### src/rtl/alu_arbiter.sv
// alu_arbiter: round-robin shares one 32-bit ALU between two valid/ready requesters, with a tagged registered response
// Ports:
//   clk, rst                   clock, synchronous active-high reset
//   reqN_valid / reqN_ready    request handshake for requester N (0 or 1)
//   reqN_rs, reqN_rt           operands
//   reqN_ctrl, reqN_shamt      ALU control code and shift amount
//   resp_valid / resp_ready    response handshake
//   resp_id                    requester that owns the response
//   resp_result                registered ALU result
//   resp_overflow              registered signed overflow (add/sub), only when ALU_ARB_OVF_EN is defined
//   busy                       high whenever not IDLE
// Build option: define ALU_ARB_OVF_EN to keep the overflow register; otherwise resp_overflow is tied to 0.
module alu_arbiter #(
    parameter int DATA_W = 32
) (
    input  logic              clk,
    input  logic              rst,
    input  logic              req0_valid,
    output logic              req0_ready,
    input  logic [DATA_W-1:0] req0_rs,
    input  logic [DATA_W-1:0] req0_rt,
    input  logic [4:0]        req0_ctrl,
    input  logic [4:0]        req0_shamt,
    input  logic              req1_valid,
    output logic              req1_ready,
    input  logic [DATA_W-1:0] req1_rs,
    input  logic [DATA_W-1:0] req1_rt,
    input  logic [4:0]        req1_ctrl,
    input  logic [4:0]        req1_shamt,
    output logic              resp_valid,
    input  logic              resp_ready,
    output logic              resp_id,
    output logic [DATA_W-1:0] resp_result,
    output logic              resp_overflow,
    output logic              busy
);
    typedef enum logic [1:0] {IDLE, EXEC, RESP} state_t;
    state_t state, state_nx;
    logic last, idle, hs0, hs1;
    logic [DATA_W-1:0] op_rs, op_rt, alu_out, sum, diff;
    logic [4:0] op_ctrl, op_shamt;
    assign idle = state == IDLE;
    // a requester is held off only when the other one is valid and was not served last
    assign req0_ready = idle && !(req1_valid && !last);
    assign req1_ready = idle && !(req0_valid && last);
    assign hs0 = req0_valid && req0_ready;
    assign hs1 = req1_valid && req1_ready;
    assign busy = !idle;
    assign resp_valid = state == RESP;
    assign sum = op_rs + op_rt;
    assign diff = op_rs - op_rt;
    always_comb begin
        state_nx = idle ? ((hs0 || hs1) ? EXEC : IDLE) : (state == EXEC) ? RESP : (resp_ready ? IDLE : RESP);
    end
    always_comb begin
        alu_out = '0;
        case (op_ctrl)
            5'b00000: alu_out = op_rt << op_shamt;
            5'b00001: alu_out = op_rt >> op_shamt;
            5'b00010: alu_out = $signed(op_rt) >>> op_shamt;
            5'b00011: alu_out = op_rt << op_rs[4:0];
            5'b00100: alu_out = op_rt >> op_rs[4:0];
            5'b00101: alu_out = $signed(op_rt) >>> op_rs[4:0];
            5'b00110, 5'b00111: alu_out = sum;
            5'b01000, 5'b01001: alu_out = diff;
            5'b01010: alu_out = op_rs & op_rt;
            5'b01011: alu_out = op_rs | op_rt;
            5'b01100: alu_out = op_rs ^ op_rt;
            5'b01101: alu_out = ~(op_rs | op_rt);
            5'b01110: alu_out = {{(DATA_W-1){1'b0}}, $signed(op_rs) < $signed(op_rt)};
            5'b01111: alu_out = {{(DATA_W-1){1'b0}}, op_rs < op_rt};
            5'b10000: alu_out = op_rt << 16;
            default:  alu_out = '0;
        endcase
    end
    always_ff @(posedge clk) begin
        if (rst) begin
            state       <= IDLE;
            last        <= 1'b1;
            resp_id     <= 1'b0;
            resp_result <= '0;
            op_rs       <= '0;
            op_rt       <= '0;
            op_ctrl     <= '0;
            op_shamt    <= '0;
        end else begin
            state <= state_nx;
            if (hs0 || hs1) begin
                last     <= hs1;
                resp_id  <= hs1;
                op_rs    <= hs1 ? req1_rs : req0_rs;
                op_rt    <= hs1 ? req1_rt : req0_rt;
                op_ctrl  <= hs1 ? req1_ctrl : req0_ctrl;
                op_shamt <= hs1 ? req1_shamt : req0_shamt;
            end
            if (state == EXEC)
                resp_result <= alu_out;
        end
    end
`ifdef ALU_ARB_OVF_EN
    logic alu_ovf, ovf_q;
    assign alu_ovf = (op_ctrl == 5'b00110) ? (op_rs[DATA_W-1] == op_rt[DATA_W-1] && sum[DATA_W-1] != op_rs[DATA_W-1]) :
                     (op_ctrl == 5'b01000) ? (op_rs[DATA_W-1] != op_rt[DATA_W-1] && diff[DATA_W-1] != op_rs[DATA_W-1]) : 1'b0;
    always_ff @(posedge clk) begin
        if (rst)
            ovf_q <= 1'b0;
        else if (state == EXEC)
            ovf_q <= alu_ovf;
    end
    assign resp_overflow = ovf_q;
`else
    assign resp_overflow = 1'b0;
`endif
endmodule
### config.mk
export PLATFORM = asap7
export DESIGN_NAME = alu_arbiter
export DESIGN_NICKNAME = d
export VERILOG_FILES = /design/src/rtl/alu_arbiter.sv
export SDC_FILE = /design/constraint.sdc
export NUM_CORES = 1
export LEC_CHECK = 0
export BUFFER_PORTS_ARGS = -buffer_cell BUFx2_ASAP7_75t_R
export CAP_MARGIN = 20
export CORE_MARGIN = 2
export CORE_UTILIZATION = 55
export CORNER = BC
export CTS_CLUSTER_DIAMETER = 15
export DETAILED_ROUTE_END_ITERATION = 10
export GPL_ROUTABILITY_DRIVEN = 0
export PLACE_DENSITY = 0.76
export SETUP_SLACK_MARGIN = 5.0
export SYNTH_ARGS = -nofsm -noshare
export SYNTH_HDL_FRONTEND = slang
export SYNTH_SLANG_ARGS = --single-unit
### constraint.sdc
# times in ps, capacitances in fF
create_clock -name clk -period 1030 [get_ports clk]
set_clock_uncertainty 15 [all_clocks]
set_input_delay 154.5 -clock clk [delete_from_list [all_inputs] [get_ports clk]]
set_output_delay 154.5 -clock clk [all_outputs]
set_load 2 [all_outputs]
### asap7_excerpts/config.mk
# Some lines of asap7/config.mk
# The design's config.mk overrides what is set with ?=.
export DONT_USE_CELLS          = *x1p*_ASAP7* *xp*_ASAP7*
export DONT_USE_CELLS          += SDF* ICG*
export PLACE_DENSITY ?= 0.60
export MIN_ROUTING_LAYER       ?= M2
export MIN_CLK_ROUTING_LAYER   ?= M4
export MAX_ROUTING_LAYER       ?= M7
### asap7_excerpts/tech.lef
# Some lines of asap7/lef/asap7_tech_1x_201209.lef
LAYER M2
  TYPE ROUTING ;
  DIRECTION HORIZONTAL ;
  WIDTH 0.018 ;
  PITCH 0.045 0.036 ;
END M2
LAYER M3
  TYPE ROUTING ;
  DIRECTION VERTICAL ;
  PITCH 0.036 ;
  WIDTH 0.018 ;
END M3
LAYER M4
  TYPE ROUTING ;
  DIRECTION HORIZONTAL ;
  PITCH 0.048 ;
  WIDTH 0.024 ;
END M4
LAYER M5
  TYPE ROUTING ;
  DIRECTION VERTICAL ;
  PITCH 0.048 ;
  WIDTH 0.024 ;
END M5
LAYER M6
  TYPE ROUTING ;
  DIRECTION HORIZONTAL ;
  PITCH 0.064 ;
  WIDTH 0.032 ;
END M6
LAYER M7
  TYPE ROUTING ;
  DIRECTION VERTICAL ;
  PITCH 0.064 ;
  WIDTH 0.032 ;
  TYPE ROUTING ;
  DIRECTION VERTICAL ;
END M7
# Some lines of asap7/lef/asap7sc7p5t_28_R_1x_220121a.lef
SITE asap7sc7p5t
  CLASS CORE ;
  SIZE 0.054 BY 0.270 ;
END asap7sc7p5t
### asap7_excerpts/setRC.tcl
# Some lines of asap7/setRC.tcl
# kohm/um and fF/um, for estimates until the routed wires are extracted.
set_layer_rc -layer M2 -resistance 4.62311E-02 -capacitance 1.84542E-01
set_layer_rc -layer M3 -resistance 3.63251E-02 -capacitance 1.53955E-01
set_layer_rc -layer M4 -resistance 2.03083E-02 -capacitance 1.89434E-01
set_layer_rc -layer M5 -resistance 1.93005E-02 -capacitance 1.71593E-01
set_layer_rc -layer M6 -resistance 1.18619E-02 -capacitance 1.76146E-01
set_layer_rc -layer M7 -resistance 1.25311E-02 -capacitance 1.47030E-01
set_wire_rc -signal -resistance 3.23151E-02 -capacitance 1.73323E-01
set_wire_rc -clock -resistance 5.13971E-02 -capacitance 1.44549E-01
### asap7_excerpts/cells.lib
/* Parts of the Liberty data used for synthesis and timing (excerpt, values as in the source). It
   holds, for a selection of cell families, the type with the most instances after synthesis of run
   1. Some cells of the worst setup path after synthesis of run 1 are included. Some of that path's
   arcs have their delay table, with only the index points near the path's slews and loads. All
   files have the units and conditions of the first. Other cells, attributes and tables are omitted.
   */
/* asap7/lib/NLDM/asap7sc7p5t_AO_RVT_FF_nldm_211120.lib.gz */
library (asap7sc7p5t_AO_RVT_FF_nldm_211120) {
  delay_model : table_lookup;
  capacitive_load_unit (1,ff);
  leakage_power_unit : "1pW";
  time_unit : "1ps";
  voltage_unit : "1V";
  nom_temperature : 0;
  nom_voltage : 0.77;
  operating_conditions (PVT_0P77V_0C) {
    process : 1;
    temperature : 0;
    voltage : 0.77;
  }
  cell (AO21x1_ASAP7_75t_R) {
    area : 0.08748;
    leakage_power () {
      value : 82.0151;
    }
    pin (Y) {
      direction : output;
      function : "(A1 * A2) + (B)";
    }
    pin (A1) {
      direction : input;
      capacitance : 0.620008;
      rise_capacitance : 0.620008;
      fall_capacitance : 0.611597;
    }
    pin (A2) {
      direction : input;
      capacitance : 0.634173;
      rise_capacitance : 0.634173;
      fall_capacitance : 0.634001;
    }
    pin (B) {
      direction : input;
      capacitance : 0.634463;
      rise_capacitance : 0.626818;
      fall_capacitance : 0.634463;
    }
  }
}
/* asap7/lib/NLDM/asap7sc7p5t_INVBUF_RVT_FF_nldm_220122.lib.gz */
library (asap7sc7p5t_INVBUF_RVT_FF_nldm_211120) {
  lu_table_template (delay_template_7x7_x1) {
    variable_1 : input_net_transition;
    variable_2 : total_output_net_capacitance;
  }
  cell (BUFx2_ASAP7_75t_R) {
    area : 0.0729;
    leakage_power () {
      value : 86.9786;
    }
    pin (Y) {
      direction : output;
      function : "A";
      timing () {
        related_pin : "A";
        timing_sense : positive_unate;
        timing_type : combinational;
        cell_fall (delay_template_7x7_x1) {
          index_1 ("10, 20");
          index_2 ("5.76, 11.52");
          values ( \
            "21.0313, 27.9712", \
            "24.1683, 31.066" \
          );
        }
      }
    }
    pin (A) {
      direction : input;
      capacitance : 0.577042;
      rise_capacitance : 0.577042;
      fall_capacitance : 0.576706;
    }
  }
  cell (INVx1_ASAP7_75t_R) {
    area : 0.04374;
    pin (Y) {
      direction : output;
      function : "!A";
      timing () {
        related_pin : "A";
        timing_sense : negative_unate;
        timing_type : combinational;
        cell_fall (delay_template_7x7_x1) {
          index_1 ("5, 10");
          index_2 ("0.72, 1.44");
          values ( \
            "4.69356, 6.37879", \
            "5.91043, 7.93671" \
          );
        }
      }
    }
    pin (A) {
      direction : input;
      capacitance : 0.683716;
      rise_capacitance : 0.683678;
      fall_capacitance : 0.683716;
    }
  }
}
/* asap7/lib/NLDM/asap7sc7p5t_OA_RVT_FF_nldm_211120.lib.gz */
library (asap7sc7p5t_OA_RVT_FF_nldm_211120) {
  lu_table_template (delay_template_7x7_x1) {
    variable_1 : input_net_transition;
    variable_2 : total_output_net_capacitance;
  }
  cell (OA21x2_ASAP7_75t_R) {
    area : 0.10206;
    leakage_power () {
      value : 118.393;
    }
    pin (Y) {
      direction : output;
      function : "(A1 * B) + (A2 * B)";
      timing () {
        related_pin : "A2";
        timing_sense : positive_unate;
        timing_type : combinational;
        cell_fall (delay_template_7x7_x1) {
          index_1 ("5, 10");
          index_2 ("2.88, 5.76");
          values ( \
            "19.3758, 23.4994", \
            "20.7219, 24.8418" \
          );
        }
      }
    }
    pin (A1) {
      direction : input;
      capacitance : 0.618357;
      rise_capacitance : 0.61012;
      fall_capacitance : 0.618357;
    }
    pin (A2) {
      direction : input;
      capacitance : 0.64849;
      rise_capacitance : 0.64849;
      fall_capacitance : 0.648421;
    }
    pin (B) {
      direction : input;
      capacitance : 0.636321;
      rise_capacitance : 0.636321;
      fall_capacitance : 0.629252;
    }
  }
}
/* asap7/lib/NLDM/asap7sc7p5t_SIMPLE_RVT_FF_nldm_211120.lib.gz */
library (asap7sc7p5t_SIMPLE_RVT_FF_nldm_250407) {
  cell (AND3x1_ASAP7_75t_R) {
    area : 0.08748;
    cell_leakage_power : 64.4823;
    leakage_power () {
      value : 64.4823;
    }
    pin (Y) {
      direction : output;
      function : "(A * B * C)";
    }
    pin (A) {
      direction : input;
      capacitance : 0.653322;
      rise_capacitance : 0.652422;
      fall_capacitance : 0.653322;
    }
    pin (B) {
      direction : input;
      capacitance : 0.612447;
      rise_capacitance : 0.612447;
      fall_capacitance : 0.601276;
    }
    pin (C) {
      direction : input;
      capacitance : 0.645417;
      rise_capacitance : 0.645417;
      fall_capacitance : 0.633478;
    }
  }
  cell (NAND2x1_ASAP7_75t_R) {
    area : 0.08748;
    cell_leakage_power : 73.0228;
    leakage_power () {
      value : 73.0228;
    }
    pin (Y) {
      direction : output;
      function : "(!A) + (!B)";
    }
    pin (A) {
      direction : input;
      capacitance : 1.07898;
      rise_capacitance : 1.07898;
      fall_capacitance : 1.04531;
    }
    pin (B) {
      direction : input;
      capacitance : 1.08055;
      rise_capacitance : 1.07894;
      fall_capacitance : 1.08055;
    }
  }
}
### After elaboration in Yosys (flattened, before gate mapping)

Cells that the tools add are included.

| operators by class | value |
|---|---|
| add/subtract/negate cells | 2 |
| multipliers | 0 |
| divide/modulo/power cells | 0 |
| magnitude comparators | 2 |
| equal/unequal tests | 18 |
| shift operators | 6 |
| mux-type cells | 9 |
| bitwise operators | 4 |
| reduce and logical (&&, ||, !) cells | 15 |

Operator list:

| cell | count |
|---|---|
| $pmux W32 S15 | 1 |
| $lt A32 B32 Y1 | 2 |
| $mux W32 | 2 |
| $shl A32 B5 Y32 | 2 |
| $shr A32 B5 Y32 | 2 |
| $sshr A32 B5 Y32 | 2 |
| $eq A5 B4 Y1 const B | 8 |
| $add A32 B32 Y32 | 1 |
| $and A32 B32 Y32 | 1 |
| $not A32 Y32 | 1 |
| $or A32 B32 Y32 | 1 |
| $sub A32 B32 Y32 | 1 |
| $xor A32 B32 Y32 | 1 |
| $eq A5 B3 Y1 const B | 4 |
| $eq A5 B2 Y1 const B | 2 |
| $mux W5 | 2 |
| $logic_and A1 B1 Y1 | 6 |
| $mux W2 | 3 |
| $eq A5 B1 Y1 const B | 1 |
| $eq A5 B5 Y1 const B | 1 |
| $logic_not A5 Y1 | 1 |
| $logic_not A1 Y1 | 4 |
| $reduce_or A2 Y1 | 2 |
| $eq A2 B1 Y1 const B | 1 |
| other kinds (4) | 4 |

| word-level totals | value |
|---|---|
| bits in registers | 110 |
| bits in latches | 0 |
| bits in writable memories | 0 |
| ROM bits | 0 |
| input port bits | 153 |
| logic and storage cells | 64 |
| memories | 0 |

### Longest topological paths before layout

Gate-level depths: netlist of run 1.

| depth | value |
|---|---|
| depth after elaboration | 8 |
| gate-level depth with buffers | 13 |

### Worst setup path before layout of run 1

Ideal clock, no wire load.

| timing path | value |
|---|---|
| path kind | input to output |
| start point | in req0_valid |
| end point | out req1_ready |
| arrival | 225.9 ps |
| required time | 860.5 ps |
| slack | 634.6 ps |
| stages on the path | 4 |
| path buffers | 2 |
| path through | INVx1 > OA21x2 > BUFx2 > BUFx2 |

| on the way | value |
|---|---|
| longest elaborated chain between the ends | 3 |

RTL lines:

| element | RTL line | text |
|---|---|---|
| start: declaration | 18 | `input logic req0_valid,` |
| $logic_and A1 B1 Y1 | 45 | `assign req1_ready = idle && !(req0_valid && last);` |
| $logic_not A1 Y1 | 45 |  |
| $logic_and A1 B1 Y1 | 45 |  |
| end: declaration | 25 | `output logic req1_ready,` |

Every way passes these cells.

### Final worst setup path of run 1

| timing path | value |
|---|---|
| start point | reg op_ctrl[1] |
| end point | reg resp_result[3] |

| on the way | value |
|---|---|
| longest elaborated chain between the ends | 3 |
| elaborated cells on any way between the ends | 20 |
| those cells by class | 16 x eq/ne; 1 x mux; 3 x reduce/logical |

RTL lines:

| element | RTL line | text |
|---|---|---|
| start: declaration | 41 | `logic [4:0] op_ctrl, op_shamt;` |
| start signal: assignment | 93 | `op_ctrl <= hs1 ? req1_ctrl : req0_ctrl;` |
| $eq A5 B4 Y1 or $eq A5 B3 Y1 (tied branches) | 57 | `case (op_ctrl)` |
| $reduce_or A2 Y1 | 57 |  |
| $pmux W32 S15 (*) | 57 |  |
| end signal: assignment | 97 | `resp_result <= alu_out;` |
| end: declaration | 33 | `output logic [DATA_W-1:0] resp_result,` |

Mark *: on every way between the ends. The rest lies on a longest branch, timed or not.
A chain may end at the register's enable or synchronous reset.

### Use of the excerpt's cells after synthesis of run 1

Instances and area:

| library cell | count | area (um2) |
|---|---|---|
| AO21x1 | 327 | 28.606 |
| NAND2x1 | 308 | 26.944 |
| BUFx2 | 261 | 19.027 |
| OA21x2 | 198 | 20.208 |
| AND3x1 | 181 | 15.834 |
| INVx1 | 119 | 5.205 |
| other types (42) | 1333 | 178.984 |
| all cells | 2727 | 294.808 |

### Worst setup path after synthesis of run 1, arc by arc

Ideal clock, no wire load.

| start of the path | value |
|---|---|
| path kind | input to output |
| arrival at the input port | 154.5 ps |

Arc by arc:

| library cell | timing arc | edges | input transition (ps) | load capacitance (fF) | arc delay (ps) |
|---|---|---|---|---|---|
| INVx1 | A->Y | rise->fall | 0.0 | 0.65 | 3.3 |
| OA21x2 | A2->Y | fall->fall | 3.8 | 3.39 | 19.8 |
| BUFx2 | A->Y | fall->fall | 13.1 | 6.11 | 22.4 |
| BUFx2 | A->Y | fall->fall | 18.2 | 7.64 | 25.9 |

| at the end point | value |
|---|---|
| arrival | 225.9 ps |
| required time | 860.5 ps |
| slack | 634.6 ps |

==> results of run 1 <==
## critical path, stage by stage (launching register included)
cell                  delay (ps)
DFFHQNx1_ASAP7_75t_R          82
INVx1_ASAP7_75t_R             41
OR5x1_ASAP7_75t_R             98
NAND2x1_ASAP7_75t_R          105
NAND2x1_ASAP7_75t_R           67
AO21x1_ASAP7_75t_R            34
AOI221x1_ASAP7_75t_R          19
AOI211x1_ASAP7_75t_R          21
OR3x1_ASAP7_75t_R             26
AOI221x1_ASAP7_75t_R          11
## per-layer routing
layer,wire length (um),global-route usage,vias up
M1,-,-,9969
M2,2990,0.332,14882
M3,4360,0.283,3742
M4,2450,0.123,571
M5,597,0.0550,79
M6,57,0,4
M7,7,0.000380,-
## Yosys cell counts, types with 12 or more instances
master                instances  area share
OR4x1_ASAP7_75t_R            50       0.017
AO22x1_ASAP7_75t_R           23       0.010
OR5x1_ASAP7_75t_R            17      0.0067
OR2x2_ASAP7_75t_R            61       0.018
OA211x2_ASAP7_75t_R         192       0.076
OR3x1_ASAP7_75t_R            98       0.029
OA22x2_ASAP7_75t_R           13      0.0064
OA31x2_ASAP7_75t_R           21       0.016
XNOR2x2_ASAP7_75t_R          58       0.032
OA21x2_ASAP7_75t_R          198       0.069
AND3x1_ASAP7_75t_R          181       0.054
BUFx3_ASAP7_75t_R            12      0.0036
MAJx2_ASAP7_75t_R            40       0.018
OAI22x1_ASAP7_75t_R          17      0.0084
AND4x1_ASAP7_75t_R           46       0.016
INVx1_ASAP7_75t_R           119       0.018
XOR2x2_ASAP7_75t_R           30       0.016
AOI21x1_ASAP7_75t_R          45       0.018
AO32x1_ASAP7_75t_R           65       0.026
AO221x1_ASAP7_75t_R          77       0.038
AO21x1_ASAP7_75t_R          327       0.097
NOR2x1_ASAP7_75t_R           48       0.014
DFFHQNx1_ASAP7_75t_R        110        0.11
NAND2x1_ASAP7_75t_R         308       0.091
BUFx2_ASAP7_75t_R           261       0.065
AND2x2_ASAP7_75t_R          178       0.053
OAI21x1_ASAP7_75t_R          22      0.0087
AO211x2_ASAP7_75t_R          19       0.015
AOI211x1_ASAP7_75t_R         22       0.013
## final cells by class
cell class / instances / share of cell area
clock inverters: 4 / 0.00221
inverters: 122 / 0.0183
multi-input cells: 2214 / 0.796
flip-flops and latches: 110 / 0.108
repair buffers: 201 / 0.0516
clock buffers: 11 / 0.00649
well taps: 170 / 0.0167
tie cells: 1 / 0.000148
## power groups by stage
| stage | clock network (mW) | logic (mW) | registers (mW) |
|---|---|---|---|
| floorplan | 0 | 0.938 | 0.210 |
| global route | 0.119 | 1.05 | 0.284 |
| CTS | 0.114 | 1.01 | 0.280 |
| global placement | 0 | 0.994 | 0.284 |
| detailed placement | 0 | 1.00 | 0.285 |
| finish | 0.114 | 1.04 | 0.283 |
## flip-flops by register name, indices dropped and copies added, names as in the netlist
name / count
state: 2
op_ctrl: 5
resp_result: 32
op_rt: 32
op_rs: 32
last: 1
op_shamt: 5
resp_id: 1
## layout by cell type, fill, tap and decap left out, types with 10 or more instances in the layout
master / synthesis / routed
OR4x1_ASAP7_75t_R: 50 / 50
OA22x2_ASAP7_75t_R: 13 / 13
XOR2x2_ASAP7_75t_R: 30 / 30
AO32x1_ASAP7_75t_R: 65 / 65
AND2x2_ASAP7_75t_R: 178 / 178
MAJx2_ASAP7_75t_R: 40 / 40
AOI211x1_ASAP7_75t_R: 22 / 22
XNOR2x2_ASAP7_75t_R: 58 / 58
OA31x2_ASAP7_75t_R: 21 / 21
BUFx2_ASAP7_75t_R: 261 / 189
AO221x1_ASAP7_75t_R: 77 / 77
OAI21x1_ASAP7_75t_R: 22 / 22
OA21x2_ASAP7_75t_R: 198 / 198
NOR2x1_ASAP7_75t_R: 48 / 48
DFFHQNx1_ASAP7_75t_R: 110 / 110
AND4x1_ASAP7_75t_R: 46 / 46
INVx1_ASAP7_75t_R: 119 / 118
OR3x1_ASAP7_75t_R: 98 / 98
OR2x2_ASAP7_75t_R: 61 / 61
AOI21x1_ASAP7_75t_R: 45 / 45
OAI22x1_ASAP7_75t_R: 17 / 17
OR5x1_ASAP7_75t_R: 17 / 17
AOI221x1_ASAP7_75t_R: 10 / 10
AND3x1_ASAP7_75t_R: 181 / 181
AO211x2_ASAP7_75t_R: 19 / 19
OA211x2_ASAP7_75t_R: 192 / 192
AO21x1_ASAP7_75t_R: 327 / 327
NAND2x1_ASAP7_75t_R: 308 / 307
AO22x1_ASAP7_75t_R: 23 / 23
## kinds of logic (layout without fill, tap and decap cells)
| family | after synthesis | after routing | synth area share |
|---|---|---|---|
| AO/OA/AOI/OAI | 1077 | 1077 | 0.423 |
| AND/OR/NAND/NOR | 1007 | 1007 | 0.310 |
| buffers and inverters | 402 | 338 | 0.0906 |
| flip-flops | 110 | 110 | 0.109 |
| XOR/XNOR | 88 | 88 | 0.0479 |
| adder cells (fa/ha/maj) | 42 | 42 | 0.0192 |
| other | 1 | 1 | 0.000148 |
## worst min-delay path by stage
| stage | to | start | cells after the start |
|---|---|---|---|
| finish | resp_result[3] | resp_result[3] | 1 |
| detailed placement | resp_result[3] | resp_result[3] | 1 |
| global placement | resp_result[3] | resp_result[3] | 1 |
| CTS | resp_result[3] | resp_result[3] | 1 |
| floorplan | resp_result[3] | resp_result[3] | 1 |
| global route | resp_result[3] | resp_result[3] | 1 |
## per-stage QoR
stage	worst slack (ps)	instances
floorplan	635	2727
global placement	510	2815
detailed placement	496	2818
CTS	496	2833
global route	473	2833
finish	475	2833
==> impl_summary.txt, run 1 <==
----------------------------------------------------
[Synthesis]
  Post-synthesis average cell area ... 0.108 um2
  Netlist cell types ... 48
  Synthesized cell area ... 295 um2
  Most used DFF post-synth ... DFFHQNx1_ASAP7_75t_R
  Seq cells post-synth ... 110
  Net count of the mapped netlist ... 2882
  Post-synthesis instance total ... around 2700
  Count of yosys warnings during synthesis ... 1
  Share of flip-flops with an asynchronous set or reset after synthesis ... 0
  Sequential element share of the synthesized area ... 0.109

[GRT]
  Wire length of the first global-routing pass ... 14700 um
  Overflow left after global routing ... 0
  GRT Total Usage ... 0.160
  Maximum number of pins on one net before global-route repair ... 80
  Number of global-route vias before repair ... 24199

[STA]
  Minimum clock period after layout ... approximately 560 ps
  Worst-Margin Slew ... 257 ps
  Fmax ... 1.80 GHz
  Final setup fails ... 0
  Worst rel slew slack ... 0.196
  Share of the cycle needed by the critical path after routing ... 0.539
  Worst hold slack across all endpoints ... 41.3 ps
  Final TNS setup ... 0 ps
  Final number of hold-violating endpoints ... 0
  RSZ-0062 raised after global routing ... no
  Final max-slew violation count ... 0

[Worst setup path]
  Category of the critical setup timing path ... reg -> reg
  Crit. End Element ... flop
  Endpoint of the most critical register-to-register path ... resp_result[3]
  Worst EP required ... 1050 ps
  CP endpoint ... resp_result[3]
  R2R cell count ... 9
  CP Launch Point ... op_ctrl[1]
  Arrival @ worst endpoint ... 575 ps
  Launching element type of the critical path ... flop
  Critical path fanouts, max ... 26
  Origin of the critical flop-to-flop path ... op_ctrl[1]
  R2R Setup Slk ... 475 ps

[Clock tree]
  CTS-repair resized insts ... 0
  CTS tree ... built
  Number of hold buffers added after CTS ... 0
  Deepest clock path buffer count ... 2
  Postcts setup bufs ... 0
  H-tree lvl count ... 3
  Clock Pin Slew Worst Setup and Hold Paths ... 16 ps
  Clock sink total ... 110
  Master cell of the clock root buffer ... BUFx8_ASAP7_75t_R
  Insertion delay of the later-clocked pin in the worst-skew pair ... 50 ps
  Total clock buffers created by CTS ... 9

[Floorplan]
  Placeable Area ... 529 um2
  Die height ... 27.2 um
  X dimension of the die ... 27.2 um
  Area of the die ... 737 um2
  Site Rows ... between 80 and 90
  Boundary Pins ... ~190
  Starting utilization of the core area ... 0.557

[Pwr]
  Standby leakage power ... 201 nW
  Proportion of power drawn by flip-flops and latches ... 0.197
  Switching component of the power ... 690 uW
  Clock network power share ... 0.080
  Total power consumption of the routed design ... 1.44 mW
  Largest vdd supply drop ... 1.49 mV
  Switching share of power ... 0.480
  Comb power frac ... 0.723
  Total power divided by cell area ... 4850 nW/um2
  Pint ... 747 uW

[Layout]
  Number of nets at the end of the flow ... 2814
  # fillers ... 2786
  Area used by sequential logic in the layout ... around 32 um2
  Antenna cells ... 0
  Share of layout cells above drive strength 1 ... 0.396
  Layout overhead on the synthesized area ... 0.544%
  Final instance area ... 296 um2
  Fin util ... 0.560
  Multi-input gate area in the final layout ... 236 um2

[Routing]
  Number of remaining DRC errors ... 0
  Final wirelength ... 10500 um
  Number of violations reported at the end of detailed-routing iteration 0 ... 1223
  Vias/cell ... roughly 10
  Wire length per cell after detailed routing ... 3.69 um
  DRT Pass-1 Iters ... 6
  Number of routed nets with antenna violations ... 0
  Via count ... 29247

[Outcome]
  Result of the run ... completed

[Placed design]
  Area of placed instances ... 294 um2
  Number of buffer cells added on primary ports ... 189
  Half-perimeter wire length of the detailed placement result ... 7890 um

[Worst hold path]
  HP Class ... reg -> reg

[Run]
  Maxcap violations ... 0

----------------------------------------------------
(Power assumes the default switching activity.)
==> run 2: changes to the inputs <==
PLACE_DENSITY = 0.79   (was 0.76)
clock period = 510 ps   (was 1030 ps; I/O delays follow)
==> run 2 against run 1 <==
  * Via count up 1.9%
  * Count of clock-buffer cells in the layout up 2
  * Largest power group unchanged
  * Cell count increased by 1.6%
  * Critical path depth unchanged
  * Sequential power increased by 80%
  * Non-clock buffer count up 43
  * Worst hold slack worse by 9.3 ps
  * Largest cell class unchanged
==> impl_summary.txt, run 2 (synthesized netlist as in run 1, its figures left out) <==
----------------------------------------------------
[GRT]
  M3 global-route usage ... 0.287 (+0.00377)
  Overflow left after global routing ... 0 (unchanged)
  GRT Total Usage ... 0.164 (+0.00410)
  Layer with the highest usage ... M2
  M4 demand-to-capacity share in global routing ... 0.120 (-0.00246)
  Global-route M2 utilization ... 0.340 (+0.00859)
  Maximum number of pins on one net before global-route repair ... 77 (-3.8%)
  Wire length of the first global-routing pass ... 15000 um (+2.5%)
  Number of global-route vias before repair ... 25043 (+3.5%)

[Pwr]
  Largest vdd supply drop ... 2.97 mV (+100%)
  Total power divided by cell area ... 9730 nW/um2 (+100%)
  Standby leakage power ... 205 nW (+2.1%)

[Routing]
  M4 wire len ... 2500 um (+2.0%)
  Wire length on M2 ... 2920 um (-2.1%)
  Number of routed nets with antenna violations ... 0 (unchanged)
  Total length of routed M3 wires ... 4350 um (-0.14%)
  Vias/cell ... 10.4 (+0.37%)
  Final wirelength ... 10700 um (+2.2%)
  Number of remaining DRC errors ... 0 (unchanged)
  Number of violations reported at the end of detailed-routing iteration 0 ... 1352 (+11%)
  DRT Pass-1 Iters ... 6 (unchanged)
  Wire length per cell after detailed routing ... 3.71 um (+0.60%)
  Via count ... 29812 (+1.9%)

[Layout]
  Layout overhead on the synthesized area ... 1.94%
  Antenna cells ... 0 (unchanged)
  Share of layout cells above drive strength 1 ... 0.406 (+0.00982)
  Highest-count cells in the layout ignoring fill and taps ... AO21x1_ASAP7_75t_R (327), NAND2x1_ASAP7_75t_R (307), OA21x2_ASAP7_75t_R (198)
  Registers with the most flip-flops ... op_rs: 32 flops, op_rt: 32 flops, resp_result: 32 flops
  Number of nets at the end of the flow ... 2857 (+1.5%)
  Most common library cell in the layout ignoring fill and taps ... AO21x1_ASAP7_75t_R

[Floorplan]
  Die height ... 27.2 um (unchanged)
  Placeable Area ... 529 um2 (unchanged)
  Area of the die ... 737 um2 (unchanged)
  X dimension of the die ... 27.2 um (unchanged)
  Boundary Pins ... 191 (unchanged)
  Starting utilization of the core area ... 0.557 (unchanged)
  Site Rows ... 85 (unchanged)

[Worst setup path]
  Most frequent cell on the critical path ... NAND2x1_ASAP7_75t_R
  Master of the slowest instance on the critical path ... NAND2x1_ASAP7_75t_R
  Worst EP required ... 540 ps (-510 ps)
  Sequence of cells on the critical path ... INVx2, AND5x2, NAND2x1, NAND2x1, AOI211x1, OR3x1, AO32x1, OA211x2, OA21x2
  Crit-path max cell delay ... 77 ps (-28 ps)
  CP top delay family ... simple AND/OR/NAND/NOR gates
  Arrival @ worst endpoint ... 517 ps (-58 ps)
  Bufs and invs on worst path ... 1 (unchanged)
  Category of the critical setup timing path ... reg -> reg
  Crit. End Element ... flop
  Critical path fanouts, max ... 27 (+3.8%)
  Launching element type of the critical path ... flop

[STA]
  Share of the cycle needed by the critical path after routing ... 0.955 (+0.416)
  Worst rel slew slack ... 0.255 (+0.0583)
  Final max-slew violation count ... 0 (unchanged)
  Final setup fails ... 0 (unchanged)
  Worst hold slack across all endpoints ... 32.0 ps (-9.31 ps)
  Minimum clock period after layout ... 487 ps (-68.1 ps)
  Final TNS setup ... 0 ps (unchanged)
  RSZ-0062 raised after global routing ... no
  Final number of hold-violating endpoints ... 0 (unchanged)
  Worst-Margin Slew ... 239 ps (-18.7 ps)
  Fmax ... 2.05 GHz (+14%)

[Run]
  Maxcap violations ... 0 (unchanged)

[Clock tree]
  Insertion delay of the later-clocked pin in the worst-skew pair ... 49 ps (about the same)
  Number of hold buffers added after CTS ... 0 (unchanged)
  Postcts setup bufs ... 0 (unchanged)
  Total clock buffers created by CTS ... 9 (unchanged)
  H-tree lvl count ... 3 (unchanged)
  CTS tree ... built
  Clock sink total ... 110 (unchanged)
  Master cell of the clock root buffer ... BUFx8_ASAP7_75t_R
  Clock Pin Slew Worst Setup and Hold Paths ... 17 ps (about the same)
  Deepest clock path buffer count ... 2 (unchanged)
  CTS-repair resized insts ... 0 (unchanged)

[Placed design]
  Number of buffer cells added on primary ports ... 189 (unchanged)
  Half-perimeter wire length of the detailed placement result ... 8300 um (+5.2%)

[Worst hold path]
  HP Class ... in -> reg

[Outcome]
  Result of the run ... completed

----------------------------------------------------
run 2: worst reg2reg max path: stages (launching register included):
cell and delay [ps]:
DFFHQNx1_ASAP7_75t_R 76, INVx2_ASAP7_75t_R 38, AND5x2_ASAP7_75t_R 66, NAND2x1_ASAP7_75t_R 78, NAND2x1_ASAP7_75t_R 82, AOI211x1_ASAP7_75t_R 43, OR3x1_ASAP7_75t_R 27, AO32x1_ASAP7_75t_R 22
OA211x2_ASAP7_75t_R 22, OA21x2_ASAP7_75t_R 17
run 2: layout make-up:
class	count	area [um2]
sequential	110	32.1
inverter	122	5.42
multi-input combinational	2214	236
tie	1	0.0437
timing repair buffer	244	18.9
clock buffer	13	2.23
fill	2763	229
tap	170	4.96
clock inverter	3	0.816
run 2: worst paths after layout:
check	start	endpoint	slack [ps]	cells after the start
worst max-delay path	op_ctrl[2]	resp_result[7]	23	9
worst min-delay path	rst	resp_result[3]	32	2
worst max register to register	op_ctrl[2]	resp_result[7]	23	9
worst min register to register	resp_result[3]	resp_result[3]	38	1
run 2: per-stage QoR:
| step | instances | instance area, um2 | power [mW] | utilization | setup slack [ps] |
|---|---|---|---|---|---|
| floorplan | 2727 | 295 | 2.32 | - | 140 |
| global placement | 2859 | 297 | 2.58 | 0.561 | 49.8 |
| detailed placement | 2861 | 297 | 2.61 | 0.562 | 44.1 |
| CTS | 2877 | 301 | 2.85 | 0.568 | 44.5 |
| global route | 2877 | 301 | 2.96 | 0.568 | 19.7 |
| finish | 2877 | 301 | 2.92 | 0.568 | 22.9 |
run 2: report_power, final:
group	internal, mW	switching, mW	leakage, nW
Clock	0.120	0.128	2.29
Sequential	0.393	0.115	17.7
Combinational	0.999	1.17	185
Total	1.51	1.41	205
run 2: routing by layer:
| layer | vias up | share of wire |
|---|---|---|
| M7 | - | 0.0017 |
| M6 | 14 | 0.014 |
| M5 | 147 | 0.070 |
| M3 | 4043 | 0.41 |
| M4 | 805 | 0.23 |
| M1 | 10056 | - |
| M2 | 14747 | 0.27 |
==> run 3: changes to the inputs <==
MAX_ROUTING_LAYER = M5   (was not set)
==> run 3 against run 2 <==
  * Setup slack gained 35 ps
  * Register-to-register slack improved by 35 ps
  * Count of clock-buffer cells in the layout shrank 3
  * Non-clock buffer count shrank 2
  * Clock power is 7% lower
  * Critical path depth increased by 1
  * Critical endpoint is now resp_result[31]
  * Highest routed layer is now M5
==> impl_summary.txt, run 3 (synthesized netlist as in run 1, its figures left out) <==
----------------------------------------------------
[Outcome]
  Result of the run ... completed

[Pwr]
  Largest vdd supply drop ... 2.87 mV (-3.6%)
  Standby leakage power ... 205 nW (-0.22%)
  Total power consumption of the routed design ... 2.91 mW (-0.42%)
  Total power divided by cell area ... 9700 nW/um2 (-0.33%)

[Clock tree]
  Clock Pin Slew Worst Setup and Hold Paths ... 19 ps (+3 ps)
  Insertion delay of the later-clocked pin in the worst-skew pair ... 55 ps (+6 ps)
  CTS tree ... built
  Master cell of the clock root buffer ... BUFx8_ASAP7_75t_R
  Postcts setup bufs ... 0 (unchanged)
  Deepest clock path buffer count ... 2 (unchanged)
  CTS-repair resized insts ... 0 (unchanged)
  Clock sink total ... 110 (unchanged)
  H-tree lvl count ... 3 (unchanged)
  Total clock buffers created by CTS ... 9 (unchanged)
  Number of hold buffers added after CTS ... 0 (unchanged)

[Placed design]
  Half-perimeter wire length of the detailed placement result ... 8260 um (-0.46%)
  Number of buffer cells added on primary ports ... 189 (unchanged)
  Area of placed instances ... 297 um2 (about the same)
  Placed cells ... 2859 (-0.070%)

[STA]
  Final max-slew violation count ... 0 (unchanged)
  RSZ-0062 raised after global routing ... no
  Share of the cycle needed by the critical path after routing ... 0.887 (-0.0686)
  Final setup fails ... 0 (unchanged)
  Fmax ... 2.21 GHz (+7.7%)
  Worst rel slew slack ... 0.329 (+0.0746)
  Final TNS setup ... 0 ps (unchanged)
  Worst-Margin Slew ... 215 ps (-23.9 ps)
  Minimum clock period after layout ... 452 ps (-35.0 ps)
  Worst hold slack across all endpoints ... 21.4 ps (-10.6 ps)
  Final number of hold-violating endpoints ... 0 (unchanged)

[Routing]
  Total length of routed M3 wires ... 4560 um (+4.8%)
  DRT Pass-1 Iters ... 5 (-1)
  Number of violations reported at the end of detailed-routing iteration 0 ... 1397 (+3.3%)
  Via count ... 30035 (+0.75%)
  Wire length per cell after detailed routing ... 3.71 um (-0.18%)
  Number of remaining DRC errors ... 0 (unchanged)
  M4 wire len ... 2480 um (-0.60%)
  Vias/cell ... 10.4 (+0.82%)
  Final wirelength ... 10700 um (-0.25%)
  Number of routed nets with antenna violations ... 0 (unchanged)
  Wire length on M2 ... 2970 um (+1.5%)

[Layout]
  Most common library cell in the layout ignoring fill and taps ... AO21x1_ASAP7_75t_R
  Number of nets at the end of the flow ... 2855 (-0.070%)
  Multi-input gate area in the final layout ... 236 um2 (unchanged)
  Post-Layout Cell Count ... 2875 (-0.070%)
  Final instance area ... 300 um2 (about the same)
  # fillers ... 2786 (+0.83%)
  Registers with the most flip-flops ... op_rs: 32 flops, op_rt: 32 flops, resp_result: 32 flops
  Share of layout cells above drive strength 1 ... 0.405 (-0.000439)
  Highest-count cells in the layout ignoring fill and taps ... AO21x1_ASAP7_75t_R (327), NAND2x1_ASAP7_75t_R (307), OA21x2_ASAP7_75t_R (198)
  Area used by sequential logic in the layout ... 32.1 um2 (unchanged)
  Antenna cells ... 0 (unchanged)
  Layout overhead on the synthesized area ... 1.85% (about the same)

[Worst setup path]
  Sequence of cells on the critical path ... INVx2, OR5x1, BUFx3, AND2x2, OA211x2, AO32x1, OA21x2, AO21x1, OR5x1, OA31x2
  Category of the critical setup timing path ... reg -> reg
  Crit. End Element ... flop
  CP top delay family ... simple AND/OR/NAND/NOR gates
  Master of the slowest instance on the critical path ... OR5x1_ASAP7_75t_R
  Launching element type of the critical path ... flop
  Bufs and invs on worst path ... 2 (+1)
  Crit-path max cell delay ... 83 ps (+6 ps)
  Arrival @ worst endpoint ... 484 ps (-33 ps)
  Worst EP required ... 542 ps (+2 ps)
  Most frequent cell on the critical path ... OR5x1_ASAP7_75t_R
  Number of cells on the critical path ... 10 (+1)
  R2R cell count ... 10 (+1)
  Critical path fanouts, max ... 26 (-3.7%)

[GRT]
  Number of global-route vias before repair ... 24636 (-1.6%)
  GRT Total Usage ... 0.212 (+0.0477)
  Wire length of the first global-routing pass ... 15000 um (-0.33%)
  Overflow left after global routing ... 0 (unchanged)
  Maximum number of pins on one net before global-route repair ... 120 (+56%)

[Floorplan]
  Site Rows ... 85 (unchanged)
  Die height ... 27.2 um (unchanged)
  Boundary Pins ... 191 (unchanged)
  Placeable Area ... 529 um2 (unchanged)
  Starting utilization of the core area ... 0.557 (unchanged)
  X dimension of the die ... 27.2 um (unchanged)
  Area of the die ... 737 um2 (unchanged)

[Worst hold path]
  Hold Path Depth ... 2 (unchanged)
  HP Class ... in -> reg

[Run]
  Maxcap violations ... 0 (unchanged)

----------------------------------------------------
-- run 3: changes by cell type in the layout (fill, tap and decap cells not counted), sizes merged --
cell,previous run,this run
INV,123,125
CKINVDC,2,3
BUF,257,252
-- run 3: per-layer routing --
layer	vias up	GRT usage	part of all wire
M1	10052	-	-
M2	15085	0.350	0.28
M3	4209	0.303	0.43
M4	689	0.0976	0.23
M5	0	0.0505	0.060
M6	0	-	0
M7	-	-	0
-- run 3: path summary, 6_finish.rpt --
check	start	endpoint	slack [ps]
max	op_ctrl[2]	resp_result[31]	58
min	rst	resp_result[3]	21
max reg2reg	op_ctrl[2]	resp_result[31]	58
min reg2reg	resp_result[3]	resp_result[3]	36
-- run 3: metrics by stage --
stage,utilization,setup slack (ps)
finish,0.567,57.9
global route,0.567,60.9
CTS,0.567,74.8
detailed placement,0.562,75.6
global placement,0.561,82.3
floorplan,-,140
-- run 3: report_power, final --
part	total, mW	internal, mW	switching, mW
sequential	0.510	0.393	0.117
clock	0.230	0.0945	0.135
combinational	2.17	1.00	1.17
total	2.91	1.49	1.42
-- run 3: cell type report --
| cell class | count | share of cell area |
|---|---|---|
| multi-input cells | 2214 | 0.786 |
| flip-flops and latches | 110 | 0.107 |
| repair buffers | 242 | 0.0627 |
| inverters | 122 | 0.0181 |
| well taps | 170 | 0.0165 |
| clock buffers | 10 | 0.00563 |
| clock inverters | 6 | 0.00403 |
| tie cells | 1 | 0.000146 |
